===== config.mk =====
export PLATFORM = asap7
export DESIGN_NAME = rr_mux_arbiter
export DESIGN_NICKNAME = d
export VERILOG_FILES = /design/src/rtl/rr_mux_arbiter.sv
export SDC_FILE = /design/constraint.sdc
export NUM_CORES = 1
export LEC_CHECK = 0
export BUFFER_PORTS_ARGS = -buffer_cell BUFx2_ASAP7_75t_R
export CELL_PAD_IN_SITES_DETAIL_PLACEMENT = 1
export CELL_PAD_IN_SITES_GLOBAL_PLACEMENT = 2
export CORE_MARGIN = 3
export CORE_UTILIZATION = 29
export CORNER = WC
export CTS_CLUSTER_DIAMETER = 50
export DETAILED_ROUTE_END_ITERATION = 16
export PLACE_DENSITY_LB_ADDON = 0.1
export SETUP_SLACK_MARGIN = 40.0
export SLEW_MARGIN = 25
export SYNTH_ARGS = -nofsm -noshare
export SYNTH_HDL_FRONTEND = slang
export SYNTH_SLANG_ARGS = --single-unit
export TNS_END_PERCENT = 5

===== constraint.sdc =====
# times in ps, capacitances in fF
create_clock -name i_clk -period 590 [get_ports i_clk]
set_input_delay 118 -clock i_clk [delete_from_list [all_inputs] [get_ports i_clk]]
set_output_delay 118 -clock i_clk [all_outputs]
set_load 5 [all_outputs]

===== src/rtl/rr_mux_arbiter.sv =====
// rr_mux_arbiter
//   Round-robin arbiter that shares one registered output lane among four
//   requesters (a, b, c, d), each with its own valid/ready handshake.
//   The winning operand is captured in a one-entry output register that
//   drains to the downstream consumer of o_y.
//
// Ports
//   i_clk      clock, all state on the rising edge
//   i_rst_n    asynchronous active-low reset
//   i_a..i_d   requester 0..3 data (P_WIDTH)
//   i_valid    per-requester valid, bit n = requester n
//   o_ready    per-requester ready, one-hot or zero
//   o_y        registered selected data
//   o_valid    o_y holds a valid beat
//   i_ready    downstream accepts o_y this cycle
//   o_gnt_id   index of the requester whose data sits in o_y
//
// Parameters
//   P_WIDTH    data width
//   P_BURST    max consecutive beats per requester (1..15), burst build only
//
// Build option
//   RR_ARB_BURST_EN  when defined, a requester keeps first place in line for
//                    up to P_BURST consecutive beats before the pointer moves.
//
// Output register state
//   state    | meaning
//   ST_EMPTY | o_y holds no beat, a new beat may always be loaded
//   ST_FULL  | o_y holds a beat, reload only when downstream pops it

module rr_mux_arbiter #(
   parameter int P_WIDTH = 8,
   parameter int P_BURST = 4
) (
   input  logic               i_clk,
   input  logic               i_rst_n,
   input  logic [P_WIDTH-1:0] i_a,
   input  logic [P_WIDTH-1:0] i_b,
   input  logic [P_WIDTH-1:0] i_c,
   input  logic [P_WIDTH-1:0] i_d,
   input  logic [3:0]         i_valid,
   output logic [3:0]         o_ready,
   output logic [P_WIDTH-1:0] o_y,
   output logic               o_valid,
   input  logic               i_ready,
   output logic [1:0]         o_gnt_id
);

   typedef enum logic {
      ST_EMPTY = 1'b0,
      ST_FULL  = 1'b1
   } state_t;

   state_t               r_state;
   state_t               state_nxt;
   logic [1:0]           r_ptr;
   logic [1:0]           ptr_nxt;
   logic                 load_en;
   logic                 win_found;
   logic [1:0]           win_id;
   logic [P_WIDTH-1:0]   win_data;
   logic                 xfer;

   assign o_valid = (r_state == ST_FULL);
   assign load_en = (r_state == ST_EMPTY) | i_ready;

   // Priority search starting at r_ptr; the 2-bit index wraps naturally.
   always_comb begin
      logic [1:0] idx;
      win_found = 1'b0;
      win_id    = r_ptr;
      idx       = r_ptr;
      for (int k = 0; k < 4; k++) begin
         idx = r_ptr + 2'(k);
         if (!win_found && i_valid[idx]) begin
            win_found = 1'b1;
            win_id    = idx;
         end
      end
   end

   always_comb begin
      win_data = i_a;
      case (win_id)
         2'd0:    win_data = i_a;
         2'd1:    win_data = i_b;
         2'd2:    win_data = i_c;
         default: win_data = i_d;
      endcase
   end

   // Ready is gated by reset itself so no handshake can complete while
   // reset is asserted, including the cycle in which it is asserted.
   always_comb begin
      o_ready = 4'b0000;
      if (i_rst_n && load_en && win_found) begin
         o_ready[win_id] = 1'b1;
      end
   end

   assign xfer = |(i_valid & o_ready);

   always_comb begin
      state_nxt = r_state;
      case (r_state)
         ST_EMPTY: if (xfer) state_nxt = ST_FULL;
         ST_FULL: begin
            if (xfer)         state_nxt = ST_FULL;
            else if (i_ready) state_nxt = ST_EMPTY;
         end
         default:  state_nxt = ST_EMPTY;
      endcase
   end

   always_ff @(posedge i_clk or negedge i_rst_n) begin
      if (!i_rst_n) begin
         r_state <= ST_EMPTY;
      end else begin
         r_state <= state_nxt;
      end
   end

   always_ff @(posedge i_clk or negedge i_rst_n) begin
      if (!i_rst_n) begin
         o_y      <= '0;
         o_gnt_id <= 2'd0;
      end else if (xfer) begin
         o_y      <= win_data;
         o_gnt_id <= win_id;
      end
   end

`ifdef RR_ARB_BURST_EN
   logic [3:0] r_burst;
   logic [3:0] burst_nxt;
   logic [3:0] burst_cur;

   // While a burst is running the pointer sits on the holder, so a winner
   // equal to r_ptr continues the burst; any other winner starts fresh.
   always_comb begin
      ptr_nxt   = r_ptr;
      burst_nxt = r_burst;
      burst_cur = (win_id == r_ptr) ? r_burst : 4'd0;
      if (xfer) begin
         if (burst_cur < 4'(P_BURST - 1)) begin
            ptr_nxt   = win_id;
            burst_nxt = burst_cur + 4'd1;
         end else begin
            ptr_nxt   = win_id + 2'd1;
            burst_nxt = 4'd0;
         end
      end
   end

   always_ff @(posedge i_clk or negedge i_rst_n) begin
      if (!i_rst_n) begin
         r_burst <= 4'd0;
      end else begin
         r_burst <= burst_nxt;
      end
   end
`else
   // Burst length has no effect in the pure round-robin build.
   if (P_BURST < 1) begin : g_burst_unused
   end

   always_comb begin
      ptr_nxt = r_ptr;
      if (xfer) begin
         ptr_nxt = win_id + 2'd1;
      end
   end
`endif

   always_ff @(posedge i_clk or negedge i_rst_n) begin
      if (!i_rst_n) begin
         r_ptr <= 2'd0;
      end else begin
         r_ptr <= ptr_nxt;
      end
   end

endmodule


===== asap7_excerpts/config.mk =====
# Some lines of asap7/config.mk
# The design's config.mk overrides what is set with ?=.
export DONT_USE_CELLS          = *x1p*_ASAP7* *xp*_ASAP7*
export DONT_USE_CELLS          += SDF* ICG*
export IO_PLACER_H             ?= M4
export IO_PLACER_V             ?= M5
export PLACE_DENSITY ?= 0.60
export MIN_ROUTING_LAYER       ?= M2
export MIN_CLK_ROUTING_LAYER   ?= M4
export MAX_ROUTING_LAYER       ?= M7

===== asap7_excerpts/tech.lef =====
# Some lines of asap7/lef/asap7_tech_1x_201209.lef
LAYER M2
  TYPE ROUTING ;
  DIRECTION HORIZONTAL ;
  WIDTH 0.018 ;
  PITCH 0.045 0.036 ;
END M2
LAYER M3
  TYPE ROUTING ;
  DIRECTION VERTICAL ;
  PITCH 0.036 ;
  WIDTH 0.018 ;
END M3
LAYER M4
  TYPE ROUTING ;
  DIRECTION HORIZONTAL ;
  PITCH 0.048 ;
  WIDTH 0.024 ;
END M4
LAYER M5
  TYPE ROUTING ;
  DIRECTION VERTICAL ;
  PITCH 0.048 ;
  WIDTH 0.024 ;
END M5
LAYER M6
  TYPE ROUTING ;
  DIRECTION HORIZONTAL ;
  PITCH 0.064 ;
  WIDTH 0.032 ;
END M6
LAYER M7
  TYPE ROUTING ;
  DIRECTION VERTICAL ;
  PITCH 0.064 ;
  WIDTH 0.032 ;
  TYPE ROUTING ;
  DIRECTION VERTICAL ;
END M7
# Some lines of asap7/lef/asap7sc7p5t_28_R_1x_220121a.lef
SITE asap7sc7p5t
  CLASS CORE ;
  SIZE 0.054 BY 0.270 ;
END asap7sc7p5t

===== asap7_excerpts/setRC.tcl =====
# Some lines of asap7/setRC.tcl
# kohm/um and fF/um, for estimates until the routed wires are extracted.
set_layer_rc -layer M2 -resistance 4.62311E-02 -capacitance 1.84542E-01
set_layer_rc -layer M3 -resistance 3.63251E-02 -capacitance 1.53955E-01
set_layer_rc -layer M4 -resistance 2.03083E-02 -capacitance 1.89434E-01
set_layer_rc -layer M5 -resistance 1.93005E-02 -capacitance 1.71593E-01
set_layer_rc -layer M6 -resistance 1.18619E-02 -capacitance 1.76146E-01
set_layer_rc -layer M7 -resistance 1.25311E-02 -capacitance 1.47030E-01
set_wire_rc -signal -resistance 3.23151E-02 -capacitance 1.73323E-01
set_wire_rc -clock -resistance 5.13971E-02 -capacitance 1.44549E-01

===== asap7_excerpts/cells.lib =====
/* Parts of the Liberty data used for synthesis and timing (excerpt, values as in the source).
   Cells: for some kinds of gate, the type with the most total area after synthesis of the first
   run. It also covers part of the worst setup path after layout of the first run. Delay tables are
   given for some arcs of that path. Further tables are examples, with their first few index points
   only. All files have the units and conditions of the first. Everything else is left out. */
/* asap7/lib/NLDM/asap7sc7p5t_INVBUF_RVT_SS_nldm_220122.lib.gz */
library (asap7sc7p5t_INVBUF_RVT_SS_nldm_211120) {
  delay_model : table_lookup;
  capacitive_load_unit (1,ff);
  leakage_power_unit : "1pW";
  time_unit : "1ps";
  voltage_unit : "1V";
  nom_temperature : 100;
  nom_voltage : 0.63;
  operating_conditions (PVT_0P63V_100C) {
    process : 1;
    temperature : 100;
    voltage : 0.63;
  }
  lu_table_template (delay_template_7x7_x1) {
    variable_1 : input_net_transition;
    variable_2 : total_output_net_capacitance;
  }
  cell (BUFx2_ASAP7_75t_R) {
    area : 0.0729;
    pin (Y) {
      direction : output;
      function : "A";
      timing () {
        related_pin : "A";
        timing_sense : positive_unate;
        timing_type : combinational;
        cell_rise (delay_template_7x7_x1) {
          index_1 ("5, 10, 20, 40, 80, 160, 320");
          index_2 ("1.44, 2.88, 5.76, 11.52, 23.04, 46.08, 92.16");
          values ( \
            "24.4071, 29.7048, 39.3654, 58.0474, 95.0163, 168.819, 316.285", \
            "26.3042, 31.6256, 41.1868, 59.9505, 96.839, 170.67, 318.201", \
            "29.897, 35.1704, 44.8399, 63.53, 100.531, 174.337, 321.807", \
            "36.702, 41.9959, 51.6744, 70.2806, 107.291, 181.112, 328.579", \
            "46.8935, 52.3365, 62.1418, 80.8792, 117.768, 191.583, 339.081", \
            "60.9308, 66.7068, 76.5867, 95.437, 132.318, 205.994, 353.48", \
            "79.8397, 86.3696, 96.8407, 115.442, 152.355, 226.391, 373.977" \
          );
        }
      }
    }
    pin (A) {
      direction : input;
      capacitance : 0.5065;
      rise_capacitance : 0.5065;
      fall_capacitance : 0.506375;
    }
  }
  cell (BUFx6f_ASAP7_75t_R) {
    area : 0.1458;
    leakage_power () {
      value : 5657.71;
    }
    pin (Y) {
      direction : output;
      function : "A";
    }
    pin (A) {
      direction : input;
      capacitance : 1.11924;
      rise_capacitance : 1.11924;
      fall_capacitance : 1.11802;
    }
  }
  cell (INVx1_ASAP7_75t_R) {
    area : 0.04374;
    leakage_power () {
      value : 707.158;
    }
    pin (Y) {
      direction : output;
      function : "!A";
    }
    pin (A) {
      direction : input;
      capacitance : 0.578766;
      rise_capacitance : 0.578766;
      fall_capacitance : 0.578112;
    }
  }
  cell (INVx2_ASAP7_75t_R) {
    area : 0.05832;
    pin (Y) {
      direction : output;
      function : "!A";
      timing () {
        related_pin : "A";
        timing_sense : negative_unate;
        timing_type : combinational;
        cell_fall (delay_template_7x7_x1) {
          index_1 ("5, 10, 20, 40, 80, 160, 320");
          index_2 ("1.44, 2.88, 5.76, 11.52, 23.04, 46.08, 92.16");
          values ( \
            "7.64839, 11.1772, 18.1694, 32.1173, 59.9632, 115.725, 227.122", \
            "9.46342, 13.0007, 20.0403, 33.9318, 61.8148, 117.44, 228.859", \
            "12.669, 16.7959, 23.8112, 37.7325, 65.6073, 121.241, 232.515", \
            "17.0873, 22.8326, 31.5101, 45.5291, 73.4547, 129.268, 240.304", \
            "23.0666, 31.2309, 43.3065, 60.842, 88.9141, 143.928, 254.577", \
            "31.041, 42.288, 59.2652, 84.1483, 119.386, 175.811, 286.956", \
            "41.5641, 57.5085, 81.2322, 115.708, 165.692, 236.708, 349.171" \
          );
        }
      }
    }
    pin (A) {
      direction : input;
      capacitance : 1.10936;
      rise_capacitance : 1.10936;
      fall_capacitance : 1.10765;
    }
  }
}
/* asap7/lib/NLDM/asap7sc7p5t_SEQ_RVT_SS_nldm_220123.lib */
library (asap7sc7p5t_SEQ_RVT_SS_nldm_220123) {
  power_lut_template (passive_power_template_7x1) {
    variable_1 : input_transition_time;
  }
  cell (DFFASRHQNx1_ASAP7_75t_R) {
    area : 0.37908;
    leakage_power () {
      value : 4004.39;
    }
    pin (QN) {
      direction : output;
      function : "IQN";
    }
    pin (CLK) {
      direction : input;
      capacitance : 0.433982;
      rise_capacitance : 0.433982;
      fall_capacitance : 0.433396;
      internal_power () {
        when : "(!D * !RESETN * !SETN * !QN)";
        rise_power (passive_power_template_7x1) {
          index_1 ("5, 10, 20");
          values ( \
            "0.212268, 0.210696, 0.208206" \
          );
        }
      }
    }
    pin (D) {
      direction : input;
      capacitance : 0.527811;
      rise_capacitance : 0.527811;
      fall_capacitance : 0.521693;
    }
    pin (RESETN) {
      direction : input;
      capacitance : 0.704025;
      rise_capacitance : 0.704025;
      fall_capacitance : 0.701066;
    }
    pin (SETN) {
      direction : input;
      capacitance : 1.02641;
      rise_capacitance : 1.02641;
      fall_capacitance : 1.0259;
    }
    ff (IQN,IQNN) {
      clear : "!SETN";
      clocked_on : "CLK";
      next_state : "!D";
      preset : "!RESETN";
    }
  }
}
/* asap7/lib/NLDM/asap7sc7p5t_SIMPLE_RVT_SS_nldm_211120.lib.gz */
library (asap7sc7p5t_SIMPLE_RVT_SS_nldm_211120) {
  lu_table_template (delay_template_7x7_x1) {
    variable_1 : input_net_transition;
    variable_2 : total_output_net_capacitance;
  }
  cell (AND2x2_ASAP7_75t_R) {
    area : 0.08748;
    leakage_power () {
      value : 2258.46;
    }
    pin (Y) {
      direction : output;
      function : "(A * B)";
    }
    pin (A) {
      direction : input;
      capacitance : 0.447496;
      rise_capacitance : 0.447496;
      fall_capacitance : 0.437154;
    }
    pin (B) {
      direction : input;
      capacitance : 0.490388;
      rise_capacitance : 0.489888;
      fall_capacitance : 0.490388;
    }
  }
  cell (OR3x1_ASAP7_75t_R) {
    area : 0.08748;
    leakage_power () {
      value : 1201.74;
    }
    pin (Y) {
      direction : output;
      function : "(A) + (B) + (C)";
      timing () {
        related_pin : "B";
        timing_sense : positive_unate;
        timing_type : combinational;
        cell_fall (delay_template_7x7_x1) {
          index_1 ("5, 10, 20, 40, 80, 160, 320");
          index_2 ("0.72, 1.44, 2.88, 5.76, 11.52, 23.04, 46.08");
          values ( \
            "42.4077, 47.9222, 56.9502, 72.4398, 101.04, 156.972, 268.35", \
            "43.5176, 49.032, 58.0555, 73.559, 102.169, 158.074, 269.471", \
            "45.6194, 51.1394, 60.1678, 75.676, 104.29, 160.214, 271.598", \
            "49.9718, 55.5064, 64.4964, 80.0209, 108.62, 164.55, 275.939", \
            "57.4705, 63.2275, 72.5394, 88.192, 116.881, 172.776, 284.184", \
            "68.266, 74.3146, 83.9435, 100.062, 129.31, 185.488, 296.961", \
            "84.5039, 91.0734, 101.278, 117.925, 147.395, 203.894, 316.015" \
          );
        }
      }
    }
    pin (A) {
      direction : input;
      capacitance : 0.549179;
      rise_capacitance : 0.549179;
      fall_capacitance : 0.548439;
    }
    pin (B) {
      direction : input;
      capacitance : 0.510903;
      rise_capacitance : 0.504309;
      fall_capacitance : 0.510903;
    }
    pin (C) {
      direction : input;
      capacitance : 0.511424;
      rise_capacitance : 0.50249;
      fall_capacitance : 0.511424;
    }
  }
}

==> Word-level counts from Yosys, hierarchy flattened <==
Cells that the tools add are included.
{ "totals": {"reg_bits": 13, "input_bits": 39, "output_inout_bits": 15, "elab_cells": 53} }
{ "op_classes": {"n_addsub": 4, "magnitude_cmp": 6, "eq_ne": 2, "n_mux": 23, "bitwise": 3, "n_reduce_logical": 11} }
{ "op_table": {"columns": ["cell", "count"], "rows": [
  ["case mux 8 bit (3 select lines)", 1],
  ["< comparator 2 x 3 -> 1 bit (second input constant)", 5],
  ["2-to-1 mux 1 bit", 12],
  ["binary-select mux 1 bit (select 2 bit)", 4],
  ["logical AND 1 bit", 6],
  ["2-to-1 mux 2 bit", 3],
  ["adder 2 x 1 -> 2 bit (second input constant)", 2],
  ["adder 2 bit (second input constant)", 2],
  ["AND 4 bit", 1],
  ["2-to-1 mux 4 bit", 1],
  ["OR reduction 4 bit", 1],
  ["logical NOT 1 bit", 3],
  ["demux 1 bit (select 2 bit)", 1],
  ["equality test 2 x 1 -> 1 bit (second input constant)", 1],
  ["equality test 2 bit (second input constant)", 1],
  [">= comparator 2 x 1 -> 1 bit (second input constant)", 1],
  ["logical NOT 2 bit", 1],
  ["case mux 1 bit (2 select lines)", 1],
  ["NOT 1 bit", 1],
  ["bitwise OR 1 bit", 1]
]} }

==> Depth between registers and ports, before layout <==
Gate-level depths: netlist of the first run.
{ "depth": {"ltp_word": 21, "mapped_depth": 9, "mapped_depth_nobuf": 6} }

==> Least setup slack after synthesis of the first run <==
No wires, ideal clock.
{ "synth_timing": {"kind": "input port to output port", "start": "input port i_valid[0]", "end": "output port o_ready[3]", "t_arrival_ps": 395.1, "required_ps": 472.0, "setup_slack_ps": 76.9, "path_stages": 7, "path_buffers": 2, "path_cell_list": "OR2x2 -> AO32x1 -> AO221x1 -> BUFx6f -> BUFx12f -> OR3x1 -> INVx1"} }
{ "synth_via": {"elab_chain_cells": 17, "elab_cells_between_ends": 28, "classes_between": "order compare (2); mux (18); reduce/logical (8)"} }
{ "synth_rtl": {"columns": ["element", "line", "source"], "rows": [
  ["start: declaration", "41", "input logic [3:0] i_valid,"],
  ["binary-select mux 1 bit (select 2 bit)", "75", "if (!win_found && i_valid[idx]) begin"],
  ["2-to-1 mux 1 bit (not written as such)", "75", null],
  ["2-to-1 mux 1 bit", "75", null],
  ["logical NOT 1 bit", "75", null],
  ["logical AND 1 bit", "75", null],
  ["2-to-1 mux 1 bit", "75", null],
  ["logical NOT 1 bit", "75", null],
  ["logical AND 1 bit", "75", null],
  ["2-to-1 mux 1 bit", "75", null],
  ["logical NOT 1 bit", "75", null],
  ["logical AND 1 bit", "75", null],
  ["2-to-1 mux 2 bit", "75", null],
  ["< comparator 2 x 3 -> 1 bit (not written as such) or >= comparator 2 x 1 -> 1 bit (tied branches)", "97", "o_ready[win_id] = 1'b1;"],
  ["logical AND 1 bit (not written as such)", "97", null],
  ["2-to-1 mux 1 bit (not written as such)", "97", null],
  ["demux 1 bit (select 2 bit)", "97", null],
  ["2-to-1 mux 4 bit (*)", "96", "if (i_rst_n && load_en && win_found) begin"],
  ["end: declaration", "42", "output logic [3:0] o_ready,"]
]} }
Every way passes the cells marked *; elsewhere a longest branch is shown, timed or not. The select of a mux whose other input is x is not followed.

==> Worst setup path after layout of the first run <==
{ "layout_timing": {"start": "register r_ptr[1]", "end": "output port o_ready[3]"} }
{ "layout_via": {"elab_chain_cells": 17, "elab_cells_between_ends": 31, "classes_between": "add/sub (3); order compare (2); mux (18); reduce/logical (8)"} }
{ "layout_rtl": {"columns": ["element", "line", "source"], "rows": [
  ["start: declaration", "56", "logic [1:0] r_ptr;"],
  ["start signal: assignment", "179", "r_ptr <= ptr_nxt;"],
  ["parallel branches: the longest is 16 deep, another holds < comparator 2 x 3 -> 1 bit", null, null],
  ["2-to-1 mux 4 bit (*)", "96", null]
]} }
Every way passes the cells marked *. The select of a mux whose other input is x is not followed.

==> Use of the excerpt's cells after synthesis of the first run <==
{ "synth_cells_by_type": {"columns": ["lib_cell", "count", "area_um2"], "rows": [
  ["DFFASRHQNx1", 13, 4.928],
  ["AND2x2", 27, 2.362],
  ["BUFx6f", 8, 1.166],
  ["OR3x1", 12, 1.050],
  ["INVx1", 19, 0.831],
  ["other types (22)", 54, 6.328],
  ["all cells", 133, 16.665]
]} }

==> Cell delays on the worst setup path of the routed design of the first run <==
Extracted parasitics: loads include the wires, and delays are computed at the effective capacitance, not at the whole load.
{ "layout_path_start": {"kind": "flip-flop to output port", "launch_clk_at_ps": 61.5} }
{ "layout_path_arcs": {"columns": ["lib_cell", "arc", "edges", "wire_delay_in_ps", "in_slew_ps", "load_cap_fF", "arc_delay_ps", "out_arrival_ps"], "rows": [
  ["DFFASRHQNx1", "CLK -> QN", "rise -> rise", 0.0, 38.7, 2.96, 109.6, 171.1],
  ["INVx2", "A -> Y", "rise -> fall", 0.2, 63.9, 2.30, 24.9, 196.2],
  ["OR3x1", "A -> Y", "fall -> fall", 0.1, 26.8, 0.48, 43.3, 239.6],
  ["AO32x2", "A3 -> Y", "fall -> fall", 0.0, 16.1, 4.39, 70.0, 309.7],
  ["OR3x1", "B -> Y", "fall -> fall", 0.4, 39.6, 0.69, 49.6, 359.8],
  ["INVx1", "A -> Y", "fall -> rise", 0.1, 18.6, 0.57, 13.7, 373.5],
  ["BUFx2", "A -> Y", "rise -> rise", 0.0, 14.4, 5.93, 42.3, 415.8]
]} }
{ "layout_capture": {"t_arrival_ps": 417.9, "required_ps": 472.0, "setup_slack_ps": 54.1} }

==> results of run 1 <==
sequential cells by signal, indices dropped and copies added, names as in the netlist:
signal and count:
o_gnt_id 2, o_valid 1, o_y 8, r_ptr 2
stage by stage:
| stage | utilization | instance area (sq um) | instances | setup WS, ps | hold slack, ps |
|---|---|---|---|---|---|
| after CTS | 0.395 | 21.6 | 252 | 42.1 | 81.2 |
| final | 0.404 | 22.1 | 259 | 54.1 | 81.6 |
| after global placement | 0.384 | 21.0 | 245 | 54.6 | 81.8 |
| after global routing | 0.404 | 22.1 | 259 | 38.1 | 83.1 |
| after floorplan | - | 17.2 | 145 | 76.9 | 79.0 |
| after detailed placement | 0.384 | 21.0 | 245 | 52.3 | 84.5 |
layer usage:
layer | vias up | GRT usage
M1 | 566 | -
M2 | 724 | 0.0577
M3 | 86 | 0.0573
M4 | 46 | 0.0313
M5 | 0 | 0.0287
M6 | 0 | 0
M7 | - | 0
placed cells by master (no fill, tap or decap):
cell type    netlist  routed
AOI221x1           1       1
OR2x2              2       2
AO32x1             2       1
OR4x2              1       1
TIEHIx1            1      13
OR3x1             12      12
AO22x1             1       1
AND3x1             2       2
AND2x4             6       6
BUFx2              0      71
AND2x2            27      27
INVx1             19      18
OAI21x1            2       2
OA21x2             1       1
NAND2x1            3       3
AO21x1             6       6
BUFx3              1       3
XNOR2x2            1       1
NOR2x1             1       1
DFFASRHQNx1       13      13
AO32x2             0       1
INVx2              0       1
AO221x1            2       2
AOI21x1            3       3
OA211x2            7       7
OR4x1              6       6
layout make-up:
class | instances | area, sq um
well taps | 54 | 1.57
repair buffers | 70 | 5.15
flip-flops and latches | 13 | 4.93
fillers | 399 | 32.6
tie cells | 13 | 0.569
inverters | 19 | 0.846
clock buffers | 4 | 0.292
multi-input cells | 86 | 8.78
power groups by stage:
stage                     sequential (mW)  clock (mW)  combinational [mW]
after detailed placement           0.0389           0              0.0899
after floorplan                    0.0380           0              0.0890
after global routing               0.0383      0.0136               0.102
after global placement             0.0386           0              0.0893
after CTS                          0.0377      0.0129              0.0934
final                              0.0377      0.0125              0.0969
path summary, 6_finish.rpt:
| path | startpoint | to | slack, ps | cells past startpoint |
|---|---|---|---|---|
| setup / recovery | r_ptr[1] | o_ready[3] | 54 | 6 |
| hold / removal | i_rst_n | r_ptr[0] | 82 | 2 |
| setup reg to reg | r_ptr[1] | o_y[4] | 128 | 8 |
| hold reg to reg | o_gnt_id[1] | o_gnt_id[1] | 83 | 1 |
| max in group asynchronous | i_rst_n | o_y[5] | 478 | 2 |
| min in group i_clk | o_gnt_id[1] | o_gnt_id[1] | 83 | 1 |
repair_timing:
item | 4_1_cts | 5_1_grt
cloned | 0 | 0
setup buffers | 3 | 7
setup endpoints to repair | 4 | 3
gates resized for setup | 3 | 1
pin swaps | 0 | 1
cells by family after synthesis:
group | after synthesis
buf+inv | 33
simple gates | 60
flops | 13
compound gates | 25
xor+xnor | 1
other cells | 1
==> impl_metrics.py, run 1 <==
metrics = {
    "setup_path": {
        "crit_arrival_ps": 418,
        "crit_type": "reg2out",
        "crit_buf_inv": 3,
        "cp-start-kind": "flop",
        "cp_data_required_time_ps": 472,
        "cp_cell_sequence": "INVx2, OR3x1, AO32x2, OR3x1, INVx1, BUFx2",
        "path_delay_family": "flip-flops",
        "crit_path_end_kind": "output port",
        "max_stage_delay_ps": 110,
        "cp_slowest_cell": "DFFASRHQNx1",
        "path_max_fanout": 7,
        "cp_common_cell": "OR3x1",
    },
    "synth": {
        "ys_types": 27,
        "synth-simple-area-share": 0.343,
        "synth-seq-cells": 13,
        "synth_sequential_area_ratio": 0.296,
        "avgSynthCellArea_sq_um": 0.125,
        "synth_compound_area_frac": 0.173,
        "post-synth-top-area-cell": "DFFASRHQNx1",
        "synth_async_sr_flop_share": 1.00,
        "synth.most_common_cell": "AND2x2",
        "synth_comb_area_leader": "simple AND/OR/NAND/NOR gates",
        "syn_inst": 133,
        "ys.flop_type": "DFFASRHQNx1",
        "syn_area_sq_um": 16.7,
        "yosysTopAreaCellShare": 0.296,
        "post_synth_fa_ha_maj_area_fraction": 0,
        "yosys_warnings": 1,
        "synth_area_leaders": "DFFASRHQNx1 (30%), AND2x2 (14%), BUFx6f (7.0%), OR3x1 (6.3%), AND2x4 (5.2%)",
        "synthXorXnorAreaFrac": 0.00962,
        "synthTopCellsByCount": "AND2x2 (27), INVx1 (19), DFFASRHQNx1 (13)",
    },
    "pwr": {
        "seqPwrFrac": 0.256,
        "pwr-share-comb": 0.659,
        "pwr-share-clk": 0.085,
        "power.density_nw_per_um2": 6640,
        "p_leak_nw": 225,
        "finalPower_uw": 147,
        "internal_power_uw": 85.3,
        "irDropWorstVdd_v": 0.00117,
        "p_sw_frac": 0.418,
        "switching_power_uw": 61.5,
    },
    "placed_design": {
        "gp_congestion": 0.526,
        "dp_hpwl_um": 443,
        "port-buffer-count": 53,
    },
    "floorplanning": {
        "die_x_um": 13.6,
        "initial_core_util": 0.305,
        "die_area_sq_um": 184,
        "core_area_sq_um": 54.7,
        "rows": 27,
        "io_pins": 54,
        "die_h_um": 13.6,
    },
    "timing": {
        "fin_skew_ps": 4.83,
        "worst_slew_pin_slew_ps": 104,
        "timing_hold_violations_final": 0,
        "fin_crit_sh": 0.908,
        "fmax_mhz": 1870,
        "slew_headroom": 0.675,
        "setup_viol": 0,
        "rsz0062_at_grt": "true",
        "slew_violations": 0,
        "setup_tns_ps": 0,
        "period_needed_ps": 536,
    },
    "clocking": {
        "cts_sinks": 13,
        "cts_tree": "built",
        "htreeDepth": 1,
        "hold_buffers": 0,
        "path_clk_slew_ps": 41,
        "clockBufferDepth": 2,
        "insertion_delay_ps": 63,
        "root_buffer": "BUFx2",
        "cts_made_buffers": 3,
    },
    "drt": {
        "wl_m4_um": 83,
        "antenna_left": 0,
        "vias": 1422,
        "highest_layer": "M5",
        "drt_iter0_drc": 56,
        "first_pass_iters": 3,
        "wl_per_cell_um": 2.07,
        "wl_m2_um": 163,
        "wl_m3_um": 215,
        "viasPerCell": 5.49,
        "wl_um": 535,
        "drcViolationCount": 0,
    },
    "outcome": {
        "status": "completed",
    },
    "global_routing": {
        "grt_pass1_vias": 1519,
        "grt_overflow": 0,
        "grt_usage": 0.0348,
        "grt_start_max_net_pins": 15,
        "grt_pass1_wl_um": 778,
    },
    "finish": {
        "antenna_cells": 0,
        "area_growth_pct": 32.8,
        "layout.nets": 245,
        "drive_gt1_frac": 0.590,
    },
    "worst_hold_path": {
        "hp-class": "in2async",
    },
    "run": {
        "maxCapViolCount": 0,
    },
}
No activity file was read; power rests on OpenSTA's default activity.
==> run 2, diff against run 1 <==
CORE_ASPECT_RATIO = 0.9   (was default)
==> impl_metrics.py, run 2 (synthesis results as in run 1) <==
metrics = {
    "floorplanning": {
        "io_pins": 54,
        "core_area_sq_um": 53.6,
        "die_x_um": 14.0,
        "rows": 25,
        "die_h_um": 13.2,
        "initial_core_util": 0.311,
        "die_area_sq_um": 185,
    },
    "timing": {
        "fin_skew_ps": 4.08,
        "setup_viol": 0,
        "fin_crit_sh": 0.922,
        "setup_tns_ps": 0,
        "worst_slew_pin_slew_ps": 110,
        "timing_hold_violations_final": 0,
        "slew_violations": 0,
        "period_needed_ps": 544,
        "rsz0062_at_grt": "true",
        "slew_headroom": 0.656,
        "fmax_mhz": 1840,
    },
    "drt": {
        "wl_um": 550,
        "viasPerCell": 5.76,
        "wl_m4_um": 94,
        "wl_m3_um": 196,
        "vias": 1441,
        "wl_m2_um": 197,
        "first_pass_iters": 4,
        "wl_per_cell_um": 2.20,
        "drt_iter0_drc": 33,
        "drcViolationCount": 0,
        "antenna_left": 0,
    },
    "global_routing": {
        "grt_start_max_net_pins": 15,
        "grt_overflow": 0,
        "grt_usage": 0.0358,
        "grt_pass1_wl_um": 812,
        "grt_pass1_vias": 1459,
    },
    "finish": {
        "antenna_cells": 0,
        "layout_common_cells": "BUFx2 (64), AND2x2 (27), INVx1 (18), DFFASRHQNx1 (13), TIEHIx1 (13)",
        "regMostFlops": "o_y",
        "largest_reg_flops": 8,
        "layout.nets": 240,
        "reg.largest.list": "o_y x8, o_gnt_id x2, r_ptr x2",
        "drive_gt1_frac": 0.585,
        "fill_cells": 388,
        "final_core_util": 0.406,
        "area_growth_pct": 30.5,
        "final_common_cell": "BUFx2",
    },
    "clocking": {
        "cts_sinks": 13,
        "cts_tree": "built",
        "root_buffer": "BUFx2",
        "htreeDepth": 1,
        "path_clk_slew_ps": 39,
        "cts_made_buffers": 3,
        "insertion_delay_ps": 62,
        "clockBufferDepth": 2,
    },
    "setup_path": {
        "path_max_fanout": 4,
        "cp-start-kind": "flop",
        "cp_slowest_cell": "DFFASRHQNx1",
        "crit_path_end_kind": "output port",
        "path_delay_family": "flip-flops",
        "crit_arrival_ps": 426,
        "max_stage_delay_ps": 114,
        "crit_buf_inv": 3,
        "rrSetupSlack_ps": 104,
        "cp_data_required_time_ps": 472,
        "crit_type": "reg2out",
        "cp_cell_sequence": "BUFx3, OR3x1, AO32x2, OR3x1, INVx1, BUFx3",
    },
    "placed_design": {
        "port-buffer-count": 53,
        "gp_congestion": 0.532,
        "dp_hpwl_um": 448,
    },
    "pwr": {
        "power.density_nw_per_um2": 6690,
        "irDropWorstVdd_v": 0.00114,
        "p_leak_nw": 224,
    },
    "worst_hold_path": {
        "hp-class": "in2async",
    },
    "outcome": {
        "status": "completed",
    },
    "run": {
        "maxCapViolCount": 0,
    },
}
run 2: changes by cell type in the layout (fill, tap and decap cells not counted), sizes merged:
cell | before | now
BUF | 74 | 69
run 2: cell type report:
cell class	instances	area, sq um	area share
tie cells	13	0.569	0.0261
well taps	50	1.46	0.0670
repair buffers	65	4.87	0.224
inverters	19	0.846	0.0389
multi-input cells	86	8.79	0.404
flip-flops and latches	13	4.93	0.227
clock buffers	4	0.292	0.0134
run 2: metrics by stage:
stage	worst slack (ps)	hold slack (ps)	power, mW	std cells	instance area (sq um)
floorplan	76.9	79.0	0.127	145	17.2
global placement	48.5	83.2	0.129	241	20.9
detailed placement	45.3	83.5	0.130	241	20.9
CTS	36.2	57.3	0.147	250	21.7
global route	28.7	55.2	0.152	250	21.8
finish	45.8	57.1	0.146	250	21.8
run 2: path summary, 6_finish.rpt:
path	startpoint	end	depth (start not counted)
max reg2reg	r_ptr[1]	o_y[1]	8
min reg2reg	o_gnt_id[1]	o_gnt_id[1]	1
max in group asynchronous	i_rst_n	o_y[6]	1
min in group i_clk	o_gnt_id[1]	o_gnt_id[1]	1
max	r_ptr[1]	o_ready[3]	6
min	i_rst_n	o_y[0]	1
run 2: worst reg2reg max path: stages, from the launching register on:
cell         delay, ps
DFFASRHQNx1        114
BUFx3               43
OR3x1               41
AO32x2              65
BUFx2               42
BUFx2               40
OR2x2               42
OR3x1               41
OA211x2             52
run 2: metal layers:
metal  track usage  part of all wire  vias to the layer above
M7               0                 0                        -
M6               0                 0                        0
M5          0.0294              0.11                        2
M4          0.0306              0.17                       29
M2          0.0693              0.36                      766
M1               -                 -                      556
M3          0.0516              0.36                       88
run 2: what timing repair did:
item / in CTS / in global routing
endpoints found under the hold margin: 0 / 0
hold buffers: 0 / 0
setup buffers: 5 / 0
pin swaps: 2 / 0
gates resized for setup: 1 / 4
endpoints found under the setup margin: 3 / 2
gates cloned: 0 / 0
run 2: power breakdown:
part / total, mW / internal, mW / switching (mW)
Combinational: 0.0961 / 0.0452 / 0.0507
Sequential: 0.0372 / 0.0334 / 0.00380
Clock: 0.0123 / 0.00535 / 0.00694
Total: 0.146 / 0.0839 / 0.0614
